--- src/rtl/guess_history_bank.sv ---
// Append-only guess history with fill count, FULL flag and random read port.
// Define DUP_CHECK_EN to reject guesses already present in the bank.
module guess_history_bank #(
    parameter int WIDTH = 4,
    parameter int DEPTH = 8,
    parameter int AW    = 3
) (
    input  logic             CLK,
    input  logic             RESET,
    input  logic             LOAD,
    input  logic             CLEAR,
    input  logic [WIDTH-1:0] D,
    input  logic [AW-1:0]    RADDR,
    output logic [WIDTH-1:0] Q,
    output logic [WIDTH-1:0] LAST,
    output logic [AW:0]      COUNT,
    output logic             FULL,
    output logic             ACCEPT,
    output logic             DUP
);

    localparam logic [AW:0] DEPTH_C = (AW+1)'(DEPTH);

    logic [WIDTH-1:0] mem_q [DEPTH];
    logic [WIDTH-1:0] mem_d [DEPTH];
    logic [WIDTH-1:0] last_q, last_d;
    logic [AW:0]      count_q, count_d;
    logic             full_q, full_d;
    logic             accept_q, accept_d;
    logic             dup_q, dup_d;
    logic             dup_hit;

`ifdef DUP_CHECK_EN
    // Only slots below the fill count hold real guesses.
    always_comb begin
        dup_hit = 1'b0;
        for (int i = 0; i < DEPTH; i++) begin
            if ((AW+1)'(i) < count_q && mem_q[i] == D) begin
                dup_hit = 1'b1;
            end
        end
    end
`else
    assign dup_hit = 1'b0;
`endif

    always_comb begin
        mem_d    = mem_q;
        count_d  = count_q;
        last_d   = last_q;
        full_d   = full_q;
        accept_d = 1'b0;
        dup_d    = 1'b0;
        if (CLEAR) begin
            for (int i = 0; i < DEPTH; i++) begin
                mem_d[i] = '0;
            end
            count_d = '0;
            last_d  = '0;
            full_d  = 1'b0;
        end else if (LOAD && !full_q) begin
            if (dup_hit) begin
                dup_d = 1'b1;
            end else begin
                for (int i = 0; i < DEPTH; i++) begin
                    if (count_q == (AW+1)'(i)) begin
                        mem_d[i] = D;
                    end
                end
                last_d   = D;
                count_d  = count_q + 1'b1;
                full_d   = (count_q + 1'b1) == DEPTH_C;
                accept_d = 1'b1;
            end
        end
    end

    always_ff @(posedge CLK or posedge RESET) begin
        if (RESET) begin
            for (int i = 0; i < DEPTH; i++) begin
                mem_q[i] <= '0;
            end
            count_q  <= '0;
            last_q   <= '0;
            full_q   <= 1'b0;
            accept_q <= 1'b0;
            dup_q    <= 1'b0;
        end else begin
            for (int i = 0; i < DEPTH; i++) begin
                mem_q[i] <= mem_d[i];
            end
            count_q  <= count_d;
            last_q   <= last_d;
            full_q   <= full_d;
            accept_q <= accept_d;
            dup_q    <= dup_d;
        end
    end

    // Addresses at or beyond DEPTH match no slot and read as zero.
    always_comb begin
        Q = '0;
        for (int i = 0; i < DEPTH; i++) begin
            if ({1'b0, RADDR} == (AW+1)'(i)) begin
                Q = mem_q[i];
            end
        end
    end

    assign LAST   = last_q;
    assign COUNT  = count_q;
    assign FULL   = full_q;
    assign ACCEPT = accept_q;
    assign DUP    = dup_q;

endmodule

--- config.mk ---
export PLATFORM = asap7
export DESIGN_NAME = guess_history_bank
export DESIGN_NICKNAME = d
export VERILOG_FILES = /design/src/rtl/guess_history_bank.sv
export SDC_FILE = /design/constraint.sdc
export NUM_CORES = 1
export LEC_CHECK = 0
export BUFFER_PORTS_ARGS = -buffer_cell BUFx2_ASAP7_75t_R
export CORE_MARGIN = 1
export CORE_UTILIZATION = 40
export CORNER = BC
export DETAILED_ROUTE_END_ITERATION = 8
export PLACE_DENSITY_LB_ADDON = 0.2
export SLEW_MARGIN = 30
export SYNTH_ARGS = -nofsm -noshare
export SYNTH_HDL_FRONTEND = slang
export SYNTH_SLANG_ARGS = --single-unit
--- constraint.sdc ---
# times in ps, capacitances in fF
create_clock -name CLK -period 170 [get_ports CLK]
set_input_delay 25.5 -clock CLK [delete_from_list [all_inputs] [get_ports CLK]]
set_output_delay 25.5 -clock CLK [all_outputs]
set_load 2 [all_outputs]
--- asap7_excerpts/config.mk ---
# Some lines of asap7/config.mk
# The design's config.mk overrides what is set with ?=.
export DONT_USE_CELLS          = *x1p*_ASAP7* *xp*_ASAP7*
export DONT_USE_CELLS          += SDF* ICG*
export MIN_ROUTING_LAYER       ?= M2
export MIN_CLK_ROUTING_LAYER   ?= M4
export MAX_ROUTING_LAYER       ?= M7
--- asap7_excerpts/tech.lef ---
# Some lines of asap7/lef/asap7_tech_1x_201209.lef
LAYER M2
  TYPE ROUTING ;
  DIRECTION HORIZONTAL ;
  WIDTH 0.018 ;
  PITCH 0.045 0.036 ;
END M2
LAYER M3
  TYPE ROUTING ;
  DIRECTION VERTICAL ;
  PITCH 0.036 ;
  WIDTH 0.018 ;
END M3
LAYER M4
  TYPE ROUTING ;
  DIRECTION HORIZONTAL ;
  PITCH 0.048 ;
  WIDTH 0.024 ;
END M4
LAYER M5
  TYPE ROUTING ;
  DIRECTION VERTICAL ;
  PITCH 0.048 ;
  WIDTH 0.024 ;
END M5
LAYER M6
  TYPE ROUTING ;
  DIRECTION HORIZONTAL ;
  PITCH 0.064 ;
  WIDTH 0.032 ;
END M6
LAYER M7
  TYPE ROUTING ;
  DIRECTION VERTICAL ;
  PITCH 0.064 ;
  WIDTH 0.032 ;
  TYPE ROUTING ;
  DIRECTION VERTICAL ;
END M7
# Some lines of asap7/lef/asap7sc7p5t_28_R_1x_220121a.lef
SITE asap7sc7p5t
  CLASS CORE ;
  SIZE 0.054 BY 0.270 ;
END asap7sc7p5t
--- asap7_excerpts/setRC.tcl ---
# Some lines of asap7/setRC.tcl
# Resistance in kohm and capacitance in fF, per um of wire. Final timing uses extracted values instead.
set_layer_rc -layer M2 -resistance 4.62311E-02 -capacitance 1.84542E-01
set_layer_rc -layer M3 -resistance 3.63251E-02 -capacitance 1.53955E-01
set_layer_rc -layer M4 -resistance 2.03083E-02 -capacitance 1.89434E-01
set_layer_rc -layer M5 -resistance 1.93005E-02 -capacitance 1.71593E-01
set_layer_rc -layer M6 -resistance 1.18619E-02 -capacitance 1.76146E-01
set_layer_rc -layer M7 -resistance 1.25311E-02 -capacitance 1.47030E-01
set_wire_rc -signal -resistance 3.23151E-02 -capacitance 1.73323E-01
set_wire_rc -clock -resistance 5.13971E-02 -capacitance 1.44549E-01
--- asap7_excerpts/cells.lib ---
/* Excerpt of the cell library that the flow read, with its values unchanged. It holds, for a
   selection of cell families, the type with the most total area after synthesis. It also covers
   part of the worst setup path after synthesis. Delay tables are given for some arcs of that path,
   cut to the rows and columns near its slews and loads. Of an arc's conditions, only those that set
   its delay on the path are kept. Units and nominal conditions, the same in each file, are given
   once. Other cells, attributes and tables are omitted. */
/* asap7/lib/NLDM/asap7sc7p5t_AO_RVT_FF_nldm_211120.lib.gz */
library (asap7sc7p5t_AO_RVT_FF_nldm_211120) {
  delay_model : table_lookup;
  capacitive_load_unit (1,ff);
  leakage_power_unit : "1pW";
  time_unit : "1ps";
  voltage_unit : "1V";
  input_threshold_pct_fall : 50;
  input_threshold_pct_rise : 50;
  nom_temperature : 0;
  nom_voltage : 0.77;
  output_threshold_pct_fall : 50;
  output_threshold_pct_rise : 50;
  slew_lower_threshold_pct_fall : 10;
  slew_lower_threshold_pct_rise : 10;
  slew_upper_threshold_pct_fall : 90;
  slew_upper_threshold_pct_rise : 90;
  operating_conditions (PVT_0P77V_0C) {
    process : 1;
    temperature : 0;
    voltage : 0.77;
  }
  cell (AO21x1_ASAP7_75t_R) {
    area : 0.08748;
    leakage_power () {
      value : 82.0151;
    }
    pin (Y) {
      direction : output;
      function : "(A1 * A2) + (B)";
    }
    pin (A1) {
      direction : input;
      capacitance : 0.620008;
    }
    pin (A2) {
      direction : input;
      capacitance : 0.634173;
    }
    pin (B) {
      direction : input;
      capacitance : 0.634463;
    }
  }
}
/* asap7/lib/NLDM/asap7sc7p5t_INVBUF_RVT_FF_nldm_220122.lib.gz */
library (asap7sc7p5t_INVBUF_RVT_FF_nldm_211120) {
  lu_table_template (delay_template_7x7_x1) {
    variable_1 : input_net_transition;
    variable_2 : total_output_net_capacitance;
  }
  cell (BUFx6f_ASAP7_75t_R) {
    area : 0.1458;
    pin (Y) {
      direction : output;
      function : "A";
      timing () {
        related_pin : "A";
        timing_sense : positive_unate;
        timing_type : combinational;
        cell_fall (delay_template_7x7_x1) {
          index_1 ("5, 10, 20");
          index_2 ("5.76, 11.52, 23.04");
          values ( \
            "13.293, 16.0337, 20.8956", \
            "14.9841, 17.745, 22.5971", \
            "18.0847, 20.795, 25.6444" \
          );
        }
      }
    }
    pin (A) {
      direction : input;
      capacitance : 1.33316;
    }
  }
}
/* asap7/lib/NLDM/asap7sc7p5t_OA_RVT_FF_nldm_211120.lib.gz */
library (asap7sc7p5t_OA_RVT_FF_nldm_211120) {
  lu_table_template (delay_template_7x7_x1) {
    variable_1 : input_net_transition;
    variable_2 : total_output_net_capacitance;
  }
  cell (OA211x2_ASAP7_75t_R) {
    area : 0.11664;
    pin (Y) {
      direction : output;
      function : "(A1 * B * C) + (A2 * B * C)";
      timing () {
        related_pin : "B";
        timing_sense : positive_unate;
        timing_type : combinational;
        when : "(A1 * !A2 * C)";
        cell_rise (delay_template_7x7_x1) {
          index_1 ("5, 10, 20, 40");
          index_2 ("1.44, 2.88");
          values ( \
            "19.9853, 22.859", \
            "21.0047, 23.8775", \
            "23.1398, 26.0131", \
            "26.4805, 29.3783" \
          );
        }
      }
    }
    pin (A1) {
      direction : input;
      capacitance : 0.541166;
    }
    pin (A2) {
      direction : input;
      capacitance : 0.570419;
    }
    pin (B) {
      direction : input;
      capacitance : 0.437017;
    }
    pin (C) {
      direction : input;
      capacitance : 0.447261;
    }
  }
}
/* asap7/lib/NLDM/asap7sc7p5t_SIMPLE_RVT_FF_nldm_211120.lib.gz */
library (asap7sc7p5t_SIMPLE_RVT_FF_nldm_250407) {
  lu_table_template (delay_template_7x7) {
    variable_1 : input_net_transition;
    variable_2 : total_output_net_capacitance;
  }
  cell (NAND2x1_ASAP7_75t_R) {
    area : 0.08748;
    cell_leakage_power : 73.0228;
    leakage_power () {
      value : 73.0228;
    }
    pin (Y) {
      direction : output;
      function : "(!A) + (!B)";
      timing () {
        related_pin : "B";
        timing_sense : negative_unate;
        timing_type : combinational;
        cell_rise (delay_template_7x7) {
          index_1 ("5, 10, 20");
          index_2 ("0.72, 1.44");
          values ( \
            "6.22961, 8.31209", \
            "7.80387, 9.91639", \
            "10.0462, 12.84" \
          );
        }
      }
    }
    pin (A) {
      direction : input;
      capacitance : 1.07898;
    }
    pin (B) {
      direction : input;
      capacitance : 1.08055;
    }
  }
  cell (OR5x1_ASAP7_75t_R) {
    area : 0.11664;
    pin (Y) {
      direction : output;
      function : "(A) + (B) + (C) + (D) + (E)";
      timing () {
        related_pin : "E";
        timing_sense : positive_unate;
        timing_type : combinational;
        cell_fall (delay_template_7x7) {
          index_1 ("10, 20");
          index_2 ("0.72, 1.44");
          values ( \
            "32.3439, 35.5111", \
            "33.7983, 36.968" \
          );
        }
      }
    }
    pin (A) {
      direction : input;
      capacitance : 0.56734;
    }
    pin (B) {
      direction : input;
      capacitance : 0.522478;
    }
    pin (C) {
      direction : input;
      capacitance : 0.520474;
    }
    pin (D) {
      direction : input;
      capacitance : 0.52088;
    }
    pin (E) {
      direction : input;
      capacitance : 0.561649;
    }
  }
}
/* asap7/lib/NLDM/asap7sc7p5t_SEQ_RVT_FF_nldm_220123.lib */
library (asap7sc7p5t_SEQ_RVT_FF_nldm_220123) {
  lu_table_template (delay_template_7x7) {
    variable_1 : input_net_transition;
    variable_2 : total_output_net_capacitance;
  }
  cell (DFFASRHQNx1_ASAP7_75t_R) {
    area : 0.37908;
    leakage_power () {
      value : 190.671;
    }
    pin (QN) {
      direction : output;
      function : "IQN";
      timing () {
        related_pin : "CLK";
        timing_sense : non_unate;
        timing_type : rising_edge;
        cell_rise (delay_template_7x7) {
          index_1 ("5, 10");
          index_2 ("2.88, 5.76, 11.52");
          values ( \
            "46.3054, 55.9834, 72.4464", \
            "47.8334, 57.5094, 74.0094" \
          );
        }
      }
    }
    pin (CLK) {
      direction : input;
      capacitance : 0.503152;
    }
    pin (D) {
      direction : input;
      capacitance : 0.623429;
    }
    pin (RESETN) {
      direction : input;
      capacitance : 0.802909;
    }
    pin (SETN) {
      direction : input;
      capacitance : 1.16446;
    }
    ff (IQN,IQNN) {
      clear : "!SETN";
      clocked_on : "CLK";
      next_state : "!D";
      preset : "!RESETN";
    }
  }
}
# Word-level counts from Yosys, hierarchy flattened
# Cells that the tools add are included.
dict set report totals {
  word_cells 75
  register_bits 42
  input_bits 11
}
dict set report classes {
  eq_ne 15
  addsub 1
  mux 26
  reduce_logical 21
}
# operator count
set ops {}
lappend ops {{$mux W4} 20}
lappend ops {{$mux W32} 2}
lappend ops {{$reduce_bool A2 Y1} 9}
lappend ops {{$eq A4 B3 Y1 const B} 4}
lappend ops {{$reduce_and A2 Y1} 8}
lappend ops {{$eq A3 B3 Y1 const B} 4}
lappend ops {{$eq A4 B2 Y1 const B} 2}
lappend ops {{$eq A3 B2 Y1 const B} 2}
lappend ops {{$add A4 B1 Y4 const B} 1}
lappend ops {{$eq A4 B1 Y1 const B} 1}
lappend ops {{$eq A4 B4 Y1 const B} 1}
lappend ops {{$logic_not A4 Y1} 1}
lappend ops {{$mux W1} 4}
lappend ops {{$eq A3 B1 Y1 const B} 1}
lappend ops {{$logic_not A3 Y1} 1}
lappend ops {{$logic_and A1 B1 Y1} 1}
lappend ops {{$logic_not A1 Y1} 1}

# Logic depth before layout (Yosys ltp)
dict set report logic_depth {
  depth_word 9
  ltp_mapped 6
  ltp_nobuf 4
}

# Worst setup path before layout
# Ideal clock, no wire load.
dict set report synth_timing {
  path_type {flip-flop to flip-flop}
  startpoint {register full_q (netlist: FULL)}
  endpoint {register mem_q[2] (netlist bit)}
  setup_slack_ps 12.0
  period_less_slack_ps 158.0
  setup_ps 14.8
  stages_incl_launch_ff 6
  arrival_time_ps 143.2
  cell_sequence {DFFASRHQNx1 > NAND2x1 > OR5x1 > BUFx6f > NAND2x1 > OA211x2}
}
dict set report synth_via {
  elab_chain_len 4
}
# element line
set synth_lines {}
lappend synth_lines {{start: declaration} 28} ;# logic full_q, full_d;
lappend synth_lines {{start signal: assignment} 94} ;# full_q <= full_d;
lappend synth_lines {{$logic_not A1 Y1} 61} ;# end else if (LOAD && !full_q) begin
lappend synth_lines {{$logic_and A1 B1 Y1} 61}
lappend synth_lines {{$reduce_bool A2 Y1 (no source line)} n/a}
lappend synth_lines {{$reduce_and A2 Y1 (no source line)} n/a}
lappend synth_lines {{end signal: indexed assignment} 90} ;# mem_q[i] <= mem_d[i];
lappend synth_lines {{end: declaration} 24} ;# logic [WIDTH-1:0] mem_q [DEPTH];
# No other way between the ends.
# A chain may end at the register's enable or synchronous reset.

# Final worst setup path
dict set report layout_timing {
  startpoint {register mem_q[0] (netlist bit)}
  endpoint {output port Q[0]}
}
dict set report layout_via {
  elab_chain_len 1
}
# element line
set layout_lines {}
lappend layout_lines {{$mux W4} 104} ;# if ({1'b0, RADDR} == (AW+1)'(i)) begin
lappend layout_lines {{end: declaration} 14} ;# output logic [WIDTH-1:0] Q,
# No other way between the ends.

# The excerpt's cells in the synthesized netlist
# cell_type count area_um2
set synth_cells_by_type {}
lappend synth_cells_by_type {DFFASRHQNx1 42 15.921}
lappend synth_cells_by_type {NAND2x1 28 2.449}
lappend synth_cells_by_type {AO21x1 16 1.400}
lappend synth_cells_by_type {OA211x2 11 1.283}
lappend synth_cells_by_type {BUFx6f 5 0.729}
lappend synth_cells_by_type {OR5x1 1 0.117}
lappend synth_cells_by_type {{types not in the excerpt (26)} 130 12.072}
lappend synth_cells_by_type {{all cells} 233 33.971}

# Worst setup path after synthesis, arc by arc
# Ideal clock, no wire load.
dict set report synth_path_start {
  path_type {flip-flop to flip-flop}
  launch_clock_arrival_ps 0.0
}
# cell_type arc edges input_slew_ps fanout load_fF cell_delay_ps out_arrival_ps
set synth_path_arcs {}
lappend synth_path_arcs {DFFASRHQNx1 {CLK to QN} {rise to rise} 0.0 5 4.29 49.5 49.5}
lappend synth_path_arcs {NAND2x1 {A to Y} {rise to fall} 35.5 4 2.34 13.4 63.0}
lappend synth_path_arcs {OR5x1 {E to Y} {fall to fall} 17.0 1 1.33 36.0 99.0}
lappend synth_path_arcs {BUFx6f {A to Y} {fall to fall} 14.9 9 7.69 17.4 116.4}
lappend synth_path_arcs {NAND2x1 {B to Y} {fall to rise} 10.1 1 0.44 7.0 123.4}
lappend synth_path_arcs {OA211x2 {B to Y} {rise to rise} 12.0 1 0.62 19.8 143.2}
dict set report synth_capture {
  arrival_time_ps 143.2
  t_required_ps 155.2
  setup_slack_ps 12.0
}

==> summary.txt <==
Clock tree
  • Depth of the CTS H-tree: 2
  • Number of buffers added by the clock tree synthesis step: 5
  • Maximum buffer depth of the clock tree: 2
  • CTS clk-pin slew, worst paths: 30 ps
  • Root Buffer Master: BUFx2_ASAP7_75t_R
  • CTS Sinks: 42
  • Clock network latency to the later pin of the worst-skew pair: 41 ps
  • CTS tree: done

Logic synthesis
  • Cell accounting for the most synthesized area: DFFASRHQNx1_ASAP7_75t_R
  • Synth warnings: 1
  • Post-Synthesis Cells: 233
  • Most used flip-flop cell after synthesis: DFFASRHQNx1_ASAP7_75t_R
  • Largest cells by area after synthesis: DFFASRHQNx1_ASAP7_75t_R (47%), NAND2x1_ASAP7_75t_R (7.2%), AO21x1_ASAP7_75t_R (4.1%)
  • Avg Inst Size Synth: 0.146 um2
  • Post-synth top cells: DFFASRHQNx1_ASAP7_75t_R (42), NAND2x1_ASAP7_75t_R (28), INVx1_ASAP7_75t_R (24), AO21x1_ASAP7_75t_R (16), AND2x2_ASAP7_75t_R (13)
  • Number of synthesized register bits: 42
  • Most numerous cell in the Yosys netlist: DFFASRHQNx1_ASAP7_75t_R
  • Total standard cell area after synthesis: 34.0 um2
  • Area share of the leading cell type in the synthesized netlist: 0.469
  • Post-synth ARST share: 1.00
  • Sequential-to-total area share from yosys stat: 0.469
  • Unique cell type count in the Yosys netlist: 32

STA
  • Final number of setup-violating endpoints: 4
  • Unrepaired setup endpoints after global routing: true
  • Setup total negative slack: -79.4 ps
  • Max Clk Rate: 5160 MHz
  • Fin crit share: 1.14
  • Fin. max-slew vios: 0
  • Post-layout minimum cycle time: 194 ps
  • Worst clock skew: 4.07 ps
  • Relative max-transition margin: 0.698
  • Post-Route Hold Slack: 1.86 ps
  • Worst-case setup margin in the final layout: -24.0 ps
  • Slew at the pin with the worst max-slew slack: 96.6 ps
  • Final Hold Viols: 0

Run
  • Max-cap violations: 0

Global route
  • Overflow after GRT: 0
  • Global routing usage summed across all routing layers: 0.0681
  • Maximum number of pins on one net before global-route repair: 43
  • Global-route wire length before repair: 1090 um
  • Vias in the first global route: 2261

Die
  • Initial standard-cell utilization of the core: 0.415
  • Floorplan die width: 11.2 um
  • Vertical die dimension: 11.2 um
  • Die outline area: 126 um2
  • Floorplan row count: 33
  • CORE AREA: 81.8 um2
  • I/O pin cnt: 26

Min path
  • Min-Delay Path Class: in2reg
  • Startpoint of the most critical hold path: D[1]
  • Hold Path Depth: 3
  • Endpoint with the worst hold slack: mem_q[17]$_DFFE_PP0P_

Setup path
  • CP Data Arrival Time: 168 ps
  • Start point of the critical path: mem_q[0]$_DFFE_PP0P_
  • Slack of the worst reg-to-reg path: 7 ps
  • Endpoint of the most critical register-to-register path: mem_q[2]$_DFFE_PP0P_
  • Worst Setup End Kind: primary output
  • Category of the critical setup timing path: reg2out
  • Depth of the most critical reg-to-reg path: 4
  • Crit-path max FO: 2
  • Sort of element at the start of the critical path: register
  • Worst flop-to-flop path startpoint: COUNT[3]$_DFFE_PP0P_
  • Critical path data required time: 145 ps

Cells and area
  • Layout area overhead: 20.9%
  • Register cell area after layout: 15.9 um2
  • Share of cells above drive strength 1: 0.320
  • Diodes inserted: 0
  • Final layout net count: 329
  • Filler Cells Inserted: 470
  • Footprint of the multi-input gates: 14.8 um2

Power and ir drop
  • Total design power: 0.681 mW
  • Leakage: 19.7 nW
  • PwrDens: 16600 nW/um2
  • Maximum ir drop on the vdd rail: 3.77 mV

Detailed routing
  • Detailed-routed wire length on M4: 51 um
  • Detailed Route Iter0 Violations: 34
  • Pre-Repair DR Iteration Count: 3
  • Number of vias per cell after detailed routing: 6.29
  • Wirelength per Cell: 1.75 um
  • Sum of M3 wire segment lengths after detailed routing: 325 um
  • Wl on M2: 278 um
  • Final wirelength: 674 um
  • DRC violation count after routing: 0
  • Top Metal Used: M5
  • Vias: 2420
  • ANT nets after route: 0

Status
  • Outcome: finished with violations
  • Violated checks: setup timing

Placed design
  • Pre-CTS WS: -3.24 ps
  • Number of buffers added on ports: 24
  • Weighted congestion at the end of routability-driven global placement: 0.620
  • Estimated wirelength of the detail-placed design: 520 um
-- where the power goes --
part / switching, mW / internal, mW
clock: 0.128 / 0.0548
sequential: 0.0237 / 0.279
combinational: 0.108 / 0.0884
total: 0.259 / 0.422
-- critical path, cell delays in order, from the launching register on --
cell	delay, ps
DFFASRHQNx1_ASAP7_75t_R	49
NAND2x1_ASAP7_75t_R	7
OA211x2_ASAP7_75t_R	25
OA21x2_ASAP7_75t_R	17
AO21x1_ASAP7_75t_R	15
BUFx3_ASAP7_75t_R	14
-- routing by layer --
layer | GRT usage | up-vias
M7 | 0 | -
M6 | 0 | 0
M5 | 0.0174 | 0
M4 | 0.0197 | 21
M3 | 0.134 | 118
M2 | 0.161 | 1360
M1 | - | 921
-- sequential cells by signal, indices dropped and copies added (netlist names) --
signal	cells
LAST	4
mem_q	32
FULL	1
COUNT	4
ACCEPT	1
-- metrics by stage --
stage / cells / util / instance area (um2)
floorplan: 274 / - / 35.8
global placement: 366 / 0.482 / 39.4
detailed placement: 366 / 0.482 / 39.4
CTS: 381 / 0.498 / 40.7
global route: 385 / 0.502 / 41.1
finish: 385 / 0.502 / 41.1
-- timing repair --
action / in CTS / in global routing
hold buffers: 1 / 0
gates resized for setup: 5 / 1
endpoints found under the setup margin: 8 / 14
pin swaps: 4 / 1
endpoints found under the hold margin: 2 / 0
setup buffers: 6 / 4
-- worst max-delay path by stage --
stage | cells after the start | slack (ps) | to
global route | 5 | -31 | Q[0]
global placement | 6 | -0.6 | Q[0]
floorplan | 5 | 12 | mem_q[2]$_DFFE_PP0P_
finish | 5 | -24 | Q[0]
detailed placement | 6 | -3 | Q[0]
CTS | 5 | -25 | Q[0]
-- placed cells by master (no fill, tap or decap) --
cell / count
AND4x1_ASAP7_75t_R: 2
OR3x1_ASAP7_75t_R: 9
INVx4_ASAP7_75t_R: 2
DFFASRHQNx1_ASAP7_75t_R: 42
AND2x4_ASAP7_75t_R: 1
BUFx2_ASAP7_75t_R: 27
AOI21x1_ASAP7_75t_R: 11
BUFx3_ASAP7_75t_R: 27
OR4x1_ASAP7_75t_R: 3
NOR2x1_ASAP7_75t_R: 5
OR5x2_ASAP7_75t_R: 1
OA21x2_ASAP7_75t_R: 3
AO32x1_ASAP7_75t_R: 11
OAI21x1_ASAP7_75t_R: 10
TIELOx1_ASAP7_75t_R: 1
NAND2x1_ASAP7_75t_R: 28
BUFx4f_ASAP7_75t_R: 1
OR2x2_ASAP7_75t_R: 3
AND3x1_ASAP7_75t_R: 5
OA211x2_ASAP7_75t_R: 11
OAI22x1_ASAP7_75t_R: 8
AO21x1_ASAP7_75t_R: 16
AND4x2_ASAP7_75t_R: 1
AO21x2_ASAP7_75t_R: 2
INVx3_ASAP7_75t_R: 2
BUFx6f_ASAP7_75t_R: 4
XNOR2x2_ASAP7_75t_R: 2
TIEHIx1_ASAP7_75t_R: 42
INVx1_ASAP7_75t_R: 24
AND2x2_ASAP7_75t_R: 13
INVx2_ASAP7_75t_R: 2
-- cells by family after synthesis --
family                    Yosys count  synth area share
AOI/OAI and AO/OA                  72             0.238
and+or+nand+nor                    71             0.188
buffers and inverters              44            0.0927
DFF                                42             0.469
xor gates and xnor gates            2           0.00944
other                               2           0.00258
-- area by class of cell --
type                    instances  area share
tie cells                      43      0.0458
inverters                      28      0.0323
well taps                      66      0.0469
clock buffers                   6      0.0106
multi-input cells             145       0.361
repair buffers                 53       0.112
flip-flops and latches         42       0.388
clock inverters                 2     0.00390
Note: power is estimated with default switching activity, not from simulation.
